==> src/rtl/pipe_hazard_ctrl_pkg.sv <==
// pipe_ctrl_pkg: FSM state, stage indices and hold/kill output patterns for pipe_hazard_ctrl
package pipe_ctrl_pkg;
  typedef enum logic {RUN, MULDIV} state_t;
  localparam int STG_IFID = 0;
  localparam int STG_IDEX = 1;
  localparam int STG_EXMEM = 2;
  localparam int STG_MEMWB = 3;
  typedef struct packed {
    logic pcHold;
    logic [3:0] hold;
    logic [3:0] kill;
  } hk_t;
  localparam hk_t HK_NONE = '{1'b0, 4'b0000, 4'b0000};
  localparam hk_t HK_RESET = '{1'b0, 4'b0000, 4'b1111};
  localparam hk_t HK_MEMSTALL = '{1'b1, 4'b0111, 4'b1000};
  localparam hk_t HK_MULDIV = '{1'b1, 4'b0011, 4'b0100};
  localparam hk_t HK_BRANCH = '{1'b0, 4'b0000, 4'b0011};
  localparam hk_t HK_LOADUSE = '{1'b1, 4'b0001, 4'b0010};
endpackage

==> src/rtl/pipe_hazard_ctrl_if.sv <==
// pipe_hazard_ctrl_if: hazard inputs from ID/EX/MEM and hold/kill/pc_hold/busy back to the pipeline
//   master = pipeline side (drives hazard sources), slave = controller side
interface pipe_hazard_ctrl_if #(parameter int REG_W = 5);
  logic [REG_W-1:0] id_rs1, id_rs2, ex_rd;
  logic id_use1, id_use2, ex_is_load, ex_is_muldiv, ex_br_taken, mem_req, mem_rdy;
  logic pc_hold, busy;
  logic [3:0] hold, kill;
  modport master(output id_rs1, id_rs2, ex_rd, id_use1, id_use2, ex_is_load, ex_is_muldiv,
                 ex_br_taken, mem_req, mem_rdy, input pc_hold, busy, hold, kill);
  modport slave(input id_rs1, id_rs2, ex_rd, id_use1, id_use2, ex_is_load, ex_is_muldiv,
                ex_br_taken, mem_req, mem_rdy, output pc_hold, busy, hold, kill);
endinterface

==> src/rtl/pipe_hazard_ctrl_loaduse.sv <==
// pipe_loaduse_cmp: load-use detect; EX load writing a register the ID instruction reads (x0 excluded)
//   rs1/rs2/use1/use2: ID sources, rd/isLoad: EX destination, luse: stall request
module pipe_loaduse_cmp #(parameter int REG_W = 5) (
  input  logic [REG_W-1:0] rs1,
  input  logic [REG_W-1:0] rs2,
  input  logic [REG_W-1:0] rd,
  input  logic             use1,
  input  logic             use2,
  input  logic             isLoad,
  output logic             luse
);
  assign luse = isLoad & (|rd) & ((use1 & (rs1 == rd)) | (use2 & (rs2 == rd)));
endmodule

==> src/rtl/pipe_hazard_ctrl.sv <==
// pipe_hazard_ctrl: stall/flush controller for PC and the IF/ID, ID/EX, EX/MEM, MEM/WB registers
//   clk, rst (async, active-low), bus (pipe_hazard_ctrl_if.slave)
//   optional PIPE_HAZARD_PERF_EN: stall_cnt (cycles with pc_hold), flush_cnt (branch flushes)
module pipe_hazard_ctrl
  import pipe_ctrl_pkg::*;
#(
  parameter int MD_LAT = 4,
  parameter int REG_W = 5
) (
  input  logic                 clk,
  input  logic                 rst,
  pipe_hazard_ctrl_if.slave    bus
`ifdef PIPE_HAZARD_PERF_EN
  ,
  output logic [31:0]          stall_cnt,
  output logic [31:0]          flush_cnt
`endif
);
  localparam int CW = $clog2(MD_LAT);
  state_t state;
  logic [CW-1:0] mdCnt;
  logic luse, memStall, mdActive, mdRelease, brHit;
  hk_t hk;
  pipe_loaduse_cmp #(.REG_W(REG_W)) uLuse (
    .rs1(bus.id_rs1), .rs2(bus.id_rs2), .rd(bus.ex_rd),
    .use1(bus.id_use1), .use2(bus.id_use2), .isLoad(bus.ex_is_load), .luse(luse)
  );
  always_comb begin
    memStall = bus.mem_req & ~bus.mem_rdy;
    mdActive = (state == MULDIV) | bus.ex_is_muldiv;
    mdRelease = (state == MULDIV) & (mdCnt == '0);
    brHit = ~memStall & ~mdActive & bus.ex_br_taken;
    hk = !rst ? HK_RESET :
         memStall ? HK_MEMSTALL :
         mdActive ? (mdRelease ? HK_NONE : HK_MULDIV) :
         bus.ex_br_taken ? HK_BRANCH :
         luse ? HK_LOADUSE : HK_NONE;
  end
  assign bus.pc_hold = hk.pcHold;
  assign bus.hold = hk.hold;
  assign bus.kill = hk.kill;
  assign bus.busy = (state == MULDIV);
  // A data-memory wait freezes the mul/div countdown so the op still gets MD_LAT real EX cycles
  always_ff @(posedge clk or negedge rst) begin
    if (!rst) begin
      state <= RUN;
      mdCnt <= '0;
    end else if (!memStall) begin
      if (state == RUN) begin
        if (bus.ex_is_muldiv) begin
          state <= MULDIV;
          mdCnt <= CW'(MD_LAT - 2);
        end
      end else if (mdCnt == '0) begin
        state <= RUN;
      end else begin
        mdCnt <= mdCnt - CW'(1);
      end
    end
  end
`ifdef PIPE_HAZARD_PERF_EN
  always_ff @(posedge clk or negedge rst) begin
    if (!rst) begin
      stall_cnt <= '0;
      flush_cnt <= '0;
    end else begin
      stall_cnt <= stall_cnt + {31'd0, hk.pcHold};
      flush_cnt <= flush_cnt + {31'd0, brHit};
    end
  end
`endif
  holdKillExclusive: assert property (@(posedge clk) disable iff (!rst) (bus.hold & bus.kill) == 4'b0);
endmodule

==> src/flat_wrapper.sv <==
// flat-port wrapper written by rule: the top's interface ports become plain ports
module pipe_hazard_ctrl_flat import pipe_ctrl_pkg::*;
#(
  parameter int MD_LAT = 4,
  parameter int REG_W = 5
)
  (clk, rst, bus_id_rs1, bus_id_rs2, bus_ex_rd, bus_id_use1, bus_id_use2, bus_ex_is_load, bus_ex_is_muldiv, bus_ex_br_taken, bus_mem_req, bus_mem_rdy, bus_pc_hold, bus_busy, bus_hold, bus_kill);
  pipe_hazard_ctrl_if #(.REG_W(REG_W)) bus_i ();
  input  logic clk;
  input  logic rst;
  input wire logic [$bits(bus_i.id_rs1)-1:0] bus_id_rs1;
  input wire logic [$bits(bus_i.id_rs2)-1:0] bus_id_rs2;
  input wire logic [$bits(bus_i.ex_rd)-1:0] bus_ex_rd;
  input wire logic [$bits(bus_i.id_use1)-1:0] bus_id_use1;
  input wire logic [$bits(bus_i.id_use2)-1:0] bus_id_use2;
  input wire logic [$bits(bus_i.ex_is_load)-1:0] bus_ex_is_load;
  input wire logic [$bits(bus_i.ex_is_muldiv)-1:0] bus_ex_is_muldiv;
  input wire logic [$bits(bus_i.ex_br_taken)-1:0] bus_ex_br_taken;
  input wire logic [$bits(bus_i.mem_req)-1:0] bus_mem_req;
  input wire logic [$bits(bus_i.mem_rdy)-1:0] bus_mem_rdy;
  output wire logic [$bits(bus_i.pc_hold)-1:0] bus_pc_hold;
  output wire logic [$bits(bus_i.busy)-1:0] bus_busy;
  output wire logic [$bits(bus_i.hold)-1:0] bus_hold;
  output wire logic [$bits(bus_i.kill)-1:0] bus_kill;
  assign bus_i.id_rs1 = bus_id_rs1;
  assign bus_i.id_rs2 = bus_id_rs2;
  assign bus_i.ex_rd = bus_ex_rd;
  assign bus_i.id_use1 = bus_id_use1;
  assign bus_i.id_use2 = bus_id_use2;
  assign bus_i.ex_is_load = bus_ex_is_load;
  assign bus_i.ex_is_muldiv = bus_ex_is_muldiv;
  assign bus_i.ex_br_taken = bus_ex_br_taken;
  assign bus_i.mem_req = bus_mem_req;
  assign bus_i.mem_rdy = bus_mem_rdy;
  assign bus_pc_hold = bus_i.pc_hold;
  assign bus_busy = bus_i.busy;
  assign bus_hold = bus_i.hold;
  assign bus_kill = bus_i.kill;
  pipe_hazard_ctrl #(.MD_LAT(MD_LAT), .REG_W(REG_W)) u_core (.clk(clk), .rst(rst), .bus(bus_i));
endmodule
==> config.mk <==
export PLATFORM = ihp-sg13g2
export DESIGN_NAME = pipe_hazard_ctrl_flat
export DESIGN_NICKNAME = d
export VERILOG_FILES = /design/src/rtl/pipe_hazard_ctrl_pkg.sv /design/src/rtl/pipe_hazard_ctrl_if.sv /design/src/rtl/pipe_hazard_ctrl_loaduse.sv /design/src/rtl/pipe_hazard_ctrl.sv /design/src/flat_wrapper.sv
export SDC_FILE = /design/constraint.sdc
export NUM_CORES = 1
export LEC_CHECK = 0
export ABC_CLOCK_PERIOD_IN_PS = 3000
export BUFFER_PORTS_ARGS = -buffer_cell sg13g2_buf_2
export CORE_AREA = 20 20 83 86
export CTS_CLUSTER_SIZE = 7
export DETAILED_ROUTE_END_ITERATION = 6
export DIE_AREA = 0 0 103 106
export HOLD_SLACK_MARGIN = 0.06
export PLACE_DENSITY_LB_ADDON = 0.1
export SYNTH_ARGS = -nofsm -noshare
export SYNTH_HDL_FRONTEND = slang
export SYNTH_SLANG_ARGS = --single-unit
==> constraint.sdc <==
create_clock -name clk -period 3 [get_ports clk]
set_clock_uncertainty 0.05 [all_clocks]
set_input_delay 0.9 -clock clk [delete_from_list [all_inputs] [get_ports clk]]
set_output_delay 0.9 -clock clk [all_outputs]
set_load 0.02 [all_outputs]
==> metrics.md, run 1 <==
| Metric | Value |
|---|---|
| Final min period | `around 2.6 ns` |
| Max-fanout violation count | `0` |
| Crit Path Category | `in -> out` |
| Starting density of the core | `17.6%` |
| Pre-antenna DRT Iters | `2` |
| Top Usage Layer GRT | `Metal2` |
| ANT nets after route | `0` |
| Share of cells above drive strength 1 | `~44%` |
| DIE AREA | `10,900 sq um` |
| Hold-fix buffers at CTS | `0` |
| Overall routing resource usage | `2.75%` |
| Port bufs | `32` |
| Final setup violation count | `0` |
| Area leader, netlist | `dfrbpq_1` |
| FF+latch area | `147 sq um` |
| Max-slew violation count | `0` |
| Root buf cell | `buf_2` |
| Most frequent cell after synthesis | `xor2_1` |
| Crit share post-route | `85.6%` |
| Drt total wl | `2030 um` |
| Final hold viol count | `0` |
| Wirelength per Cell | `around 24 um` |
| Critical Path AT | `between 1.5 and 2 ns` |
| Tapcells | `0` |
| Die W | `roughly 100 um` |
| Top post-synthesis cells by area | `dfrbpq_1 (22%), xor2_1 (17%), o21ai_1 (9.5%)` |
| Multi-input logic area | `about 480 sq um` |
| Post-synthesis average cell area | `12.8 sq um` |
| Worst-path clk slew | `0.03 ns` |
| Worst-Skew Late Latency | `between 0.1 and 0.15 ns` |
| Max-Cap Viols | `0` |
| Worst-margin pin slew | `0.198 ns` |
| Yosys warns | `1` |
| CP required | `2.05 ns` |
| Pleak | `177 nW` |
| Die Y | `106 um` |
| Worst Hold Class | `reg -> reg` |
| GR Layer Usage Metal4 | `0%` |
| Syn nets | `76` |
| Core area | `3770 sq um` |
| Via density | `4.64` |
| Status | `finished clean` |
| TritonCTS buffer count | `3` |
| Hold_ws | `0.263 ns` |
| Synth cell types | `20` |
| Num ports | `34` |
| Synth top area share | `22.1%` |
| Unrepaired setup endpoints after global routing | `false` |
| GP Congestion | `about 0.55` |
| Vias in the first global route | `around 460` |
| # diodes | `0` |
| Clock tree buffer depth | `2` |
| Main flop type after synthesis | `dfrbpq_1` |
| Initial antenna violation count | `0` |
| H-tree levels | `1` |
| Cell Area, Placed | `942 sq um` |
| Maximum clock rate | `0.389 GHz` |
| Remaining DRCs | `0` |
| Crit-path max FO | `3` |
| Worst IR Drop VDD | `slightly below 0.5 mV` |
| Filler Cells Inserted | `~290` |
| Area growth from synthesis to layout | `46.3%` |
| Startpoint types | `input pin` |
| Post-CTS Setup Inserts | `0` |
| Slew headroom | `92.1%` |
| First-pass GRT wire length | `3050 um` |
| Mapped Cells | `52` |
| Fin area | `between 900 and 1000 sq um` |
| Largest net degree at the start of global routing | `9` |
| Setup TNS | `0 ns` |
| Register area share after synthesis | `between 20% and 30%` |
| CTS tree | `built` |
| CP endpoint kind | `primary output` |
| Global routing usage on Metal2 | `7.13%` |
| Routed via count | `399` |
| Mapped Area | `666 sq um` |
| PwrDens | `233 nW/um^2` |
| Initial drt markers | `24` |
| Yosys reg bits | `3` |
| Metal3 usage | `4.28%` |
| # nets final | `~110` |
| Grt ovf | `0` |
| DP Wirelength | `about 1800 um` |
| Clock sink count | `3` |
| Placement Rows | `16` |
| Commonest cells in the netlist | `xor2_1 (8), o21ai_1 (7), inv_1 (4), nand3_1 (4)` |
| CTS resizes | `0` |
## final cells by class
class / instances / area share (%)
clock buffers: 3 / 2.79
clock inverters: 1 / 0.559
inverters: 4 / 2.23
multi-input cells: 42 / 48.8
flip-flops and latches: 3 / 15.1
tie cells: 1 / 0.745
repair buffers: 32 / 29.8
## sequential cells by signal, indices dropped and copies added (netlist names)
register         cells
u_core.mdCnt         2
u_core.bus.busy      1
## cells in the final DEF, fill, tap and decap left out, drive strengths merged
cell type,synthesis,final
xnor2,2,2
a21o,2,2
nor4,4,4
and2,3,3
dfrbpq,3,3
nand2b,2,2
nor2b,2,2
o21ai,7,7
inv,4,5
buf,2,35
nand2,1,1
nor2,3,3
tielo,1,1
nand3,4,4
xor2,8,8
nand3b,1,1
a22oi,1,1
a21oi,2,2
## stage by stage
step | util [%] | instances | setup WS (ns) | total power, mW
6_report | 25.8 | 86 | 0.432 | 0.227
5_1_grt | 25.8 | 86 | 0.369 | 0.245
4_1_cts | 25.8 | 86 | 0.430 | 0.231
3_5_place_dp | 25.0 | 82 | 0.432 | 0.198
3_3_place_gp | 25.0 | 82 | 0.446 | 0.199
2_1_floorplan | - | 52 | 0.406 | 0.155
## metal layers
layer / up-vias / routed length [um]
Metal5: - / 0
Metal3: 0 / 917
Metal2: 155 / 1120
Metal4: 0 / 0
Metal1: 244 / -
## power by group
part,internal (mW),switching [mW]
clock network,0.0205,0.0125
registers,0.0811,0.0153
logic,0.0462,0.0513
## cells by family (layout without fill, tap and decap cells)
kind of cell,Yosys count,count (layout),synth area share [%]
xor+xnor,10,10,21.8
buf+inv,6,40,5.45
compound gates,12,12,17.7
flops,3,3,22.1
simple gates,20,20,31.9
other cells,1,1,1.09
## worst max-delay path, stage by stage
cell	delay, ns
buf_2	0.07
xor2_1	0.11
nor4_2	0.16
a22oi_1	0.11
o21ai_1	0.14
buf_2	0.13
## path summary, 6_finish.rpt
kind	cells past startpoint	slack [ns]	to	start
min	1	0.26	u_core.mdCnt[0]	u_core.mdCnt[0]
min reg2reg	1	0.26	u_core.mdCnt[0]	u_core.mdCnt[0]
min in group asynchronous	1	0.94	u_core.bus.busy	rst
max reg2reg	3	2.32	u_core.mdCnt[0]	u_core.bus.busy
max in group asynchronous	1	1.94	u_core.mdCnt[1]	rst
max	6	0.43	bus_hold[0]	bus_ex_rd[0]
No activity file was read; power rests on OpenSTA's default activity.
==> run 2, diff against run 1 <==
Settings changed: CELL_PAD_IN_SITES_DETAIL_PLACEMENT set to 0, CELL_PAD_IN_SITES_GLOBAL_PLACEMENT set to 1.
==> run 2 against run 1 <==
Against the previous run:
- non-clock buffer count unchanged
- hold slack better by 0.0014 ns
- routed wire length increased by 2.2%
- first-iteration DRC count is 50% lower
- combinational power rose by 0.6%
- maximum frequency decreased by 1.3%
- critical path depth stayed put
- largest cell class unchanged
- clock power about the same
- highest routed layer is now Metal4
- critical endpoint unchanged
- design area unchanged
==> metrics.md, run 2 (synthesized netlist as in run 1, its figures left out) <==
| Metric | Value |
|---|---|
| Crit share post-route | `86.7% (+1.1 points)` |
| Worst-path clk slew | `0.03 ns (about the same)` |
| Slew headroom | `91.8% (-0.32 points)` |
| Die Y | `106 um (unchanged)` |
| Worst Hold Class | `reg -> reg` |
| Tapcells | `0 (unchanged)` |
| CP required | `2.05 ns (about the same)` |
| ANT nets after route | `0 (unchanged)` |
| Max-fanout violation count | `0 (unchanged)` |
| Hold-fix buffers at CTS | `0 (unchanged)` |
| CTS resizes | `0 (unchanged)` |
| Switching share of power | `34.9% (+0.061 points)` |
| # diodes | `0 (unchanged)` |
| Routed via count | `416 (+4.3%)` |
| Worst r2r src | `u_core.bus.busy` |
| Cells along the critical path | `buf_2 -> xor2_1 -> nor4_2 -> a22oi_1 -> o21ai_1 -> buf_2` |
| Placement Rows | `16 (unchanged)` |
| CTS tree | `built` |
| Die W | `103 um (unchanged)` |
| Startpoint types | `input pin` |
| Psw | `0.0794 mW (+0.26%)` |
| Remaining DRCs | `0 (unchanged)` |
| Worst IR Drop VDD | `0.574 mV (+16%)` |
| Initial drt markers | `12 (-50%)` |
| Root buf cell | `buf_2` |
| Vias in the first global route | `480 (+5.3%)` |
| Share of cells above drive strength 1 | `44.2% (unchanged)` |
| Crit-path max FO | `3 (unchanged)` |
| Max-slew violation count | `0 (unchanged)` |
| Starting density of the core | `17.6% (unchanged)` |
| Gate power share | `43.2% (+0.2 points)` |
| Cell Int Power | `0.148 mW (about the same)` |
| Port bufs | `32 (unchanged)` |
| H-tree levels | `1 (unchanged)` |
| Final hold viol count | `0 (unchanged)` |
| Sequential power share | `42.3% (-0.2 points)` |
| Largest register by flop count | `u_core.mdCnt` |
| Max reg flops | `2 (unchanged)` |
| Status | `finished clean` |
| Worst-margin pin slew | `0.206 ns (+0.00793 ns)` |
| Clock sink count | `3 (unchanged)` |
| CP endpoint kind | `primary output` |
| Clock tree buffer depth | `2 (unchanged)` |
| Maximum clock rate | `0.385 GHz (-1.3%)` |
| Commonest non-fill, non-tap cells in the layout | `buf_2 (35), xor2_1 (8), o21ai_1 (7)` |
| Initial antenna violation count | `0 (unchanged)` |
| TritonCTS buffer count | `3 (unchanged)` |
| Crit Path Category | `in -> out` |
| Clock power share | `14.5% (about the same)` |
| Wirelength per Cell | `24.2 um (+2.2%)` |
| Critical Path AT | `1.65 ns (+0.03 ns)` |
| PwrDens | `233 nW/um^2 (about the same)` |
| Core area | `3770 sq um (unchanged)` |
| Metal4 wire len | `2 um (+2 um)` |
| Slowest stage cell, crit path | `nor4_2` |
| DP Wirelength | `1850 um (+1.2%)` |
| WL Metal2 | `1190 um (+6.2%)` |
| Via density | `4.84 (+4.3%)` |
| Crit path largest cell delay | `0.16 ns (about the same)` |
| First-pass GRT wire length | `3120 um (+2.1%)` |
| Largest net degree at the start of global routing | `9 (unchanged)` |
| Final setup violation count | `0 (unchanged)` |
| Filler Cells Inserted | `299 (+4.9%)` |
| Launch point of the critical path | `bus_ex_rd[4]` |
| Worst-Skew Late Latency | `0.13 ns (about the same)` |
| Pre-antenna DRT Iters | `3 (+1)` |
| Drt total wl | `2080 um (+2.2%)` |
| Fin area | `974 sq um (unchanged)` |
| Setup TNS | `0 ns (unchanged)` |
| Top cell by count, worst path | `buf_2` |
| DIE AREA | `10,900 sq um (unchanged)` |
| # nets final | `111 (unchanged)` |
| GP Congestion | `0.527 (-4.7%)` |
| Cell Area, Placed | `942 sq um (unchanged)` |
| Wire length on Metal3 | `891 um (-2.8%)` |
| Num ports | `34 (unchanged)` |
| Pleak | `173 nW (-2.2%)` |
| Post-CTS Setup Inserts | `0 (unchanged)` |
| Hold path startpoint | `u_core.mdCnt[0]` |
| Unrepaired setup endpoints after global routing | `false` |
| Area growth from synthesis to layout | `46.3% (unchanged)` |
| Final min period | `2.60 ns (+0.0328 ns)` |
| Overall routing resource usage | `2.70% (-0.048 points)` |
| Max-Cap Viols | `0 (unchanged)` |
| Grt ovf | `0 (unchanged)` |
| Commonest non-fill, non-tap cell in the layout | `buf_2` |
-- run 2: per-layer routing --
layer / part of all wire [%] / GRT usage (%)
Metal3: 43 / 4.31
Metal4: 0.096 / 0
Metal2: 57 / 6.85
Metal5: 0 / 0
-- run 2: metrics by stage --
step / power, mW / instances / hold slack (ns) / worst slack, ns / utilization [%]
global placement: 0.199 / 82 / 0.261 / 0.398 / 25.0
finish: 0.227 / 86 / 0.264 / 0.399 / 25.8
global route: 0.248 / 86 / 0.298 / 0.294 / 25.8
floorplan: 0.155 / 52 / 0.236 / 0.406 / -
detailed placement: 0.198 / 82 / 0.263 / 0.380 / 25.0
CTS: 0.231 / 86 / 0.269 / 0.376 / 25.8
-- run 2: layout make-up --
class                           count  area (sq um)  area share (%)
Multi-Input combinational cell     42           475            48.8
Timing Repair Buffer               32           290            29.8
Sequential cell                     3           147            15.1
Clock buffer                        3          27.2            2.79
Inverter                            4          21.8            2.23
Tie cell                            1          7.26           0.745
Clock inverter                      1          5.44           0.559
-- run 2: worst paths after layout --
kind                              endpoint  slack, ns  cells after the start
setup / recovery               bus_hold[0]       0.40                      6
hold / removal             u_core.mdCnt[0]       0.26                      1
setup reg to reg           u_core.mdCnt[0]       2.33                      3
hold reg to reg            u_core.mdCnt[0]       0.26                      1
max in group asynchronous  u_core.bus.busy       1.93                      1
min in group asynchronous  u_core.mdCnt[0]       0.95                      1
-- run 2: worst max-delay path: cells and delay by family --
kind            cells  cell delay [ns]
buf+inv             2             0.22
xor+xnor            1             0.11
simple gates        1             0.16
compound gates      2             0.26
-- run 2: power by group through the flow --
stage	sequential (mW)	combinational (mW)	clock [mW]
floorplan	0.0968	0.0579	0
global placement	0.0979	0.101	0
detailed placement	0.0977	0.100	0
CTS	0.0972	0.101	0.0337
global route	0.0998	0.110	0.0381
finish	0.0962	0.0982	0.0330
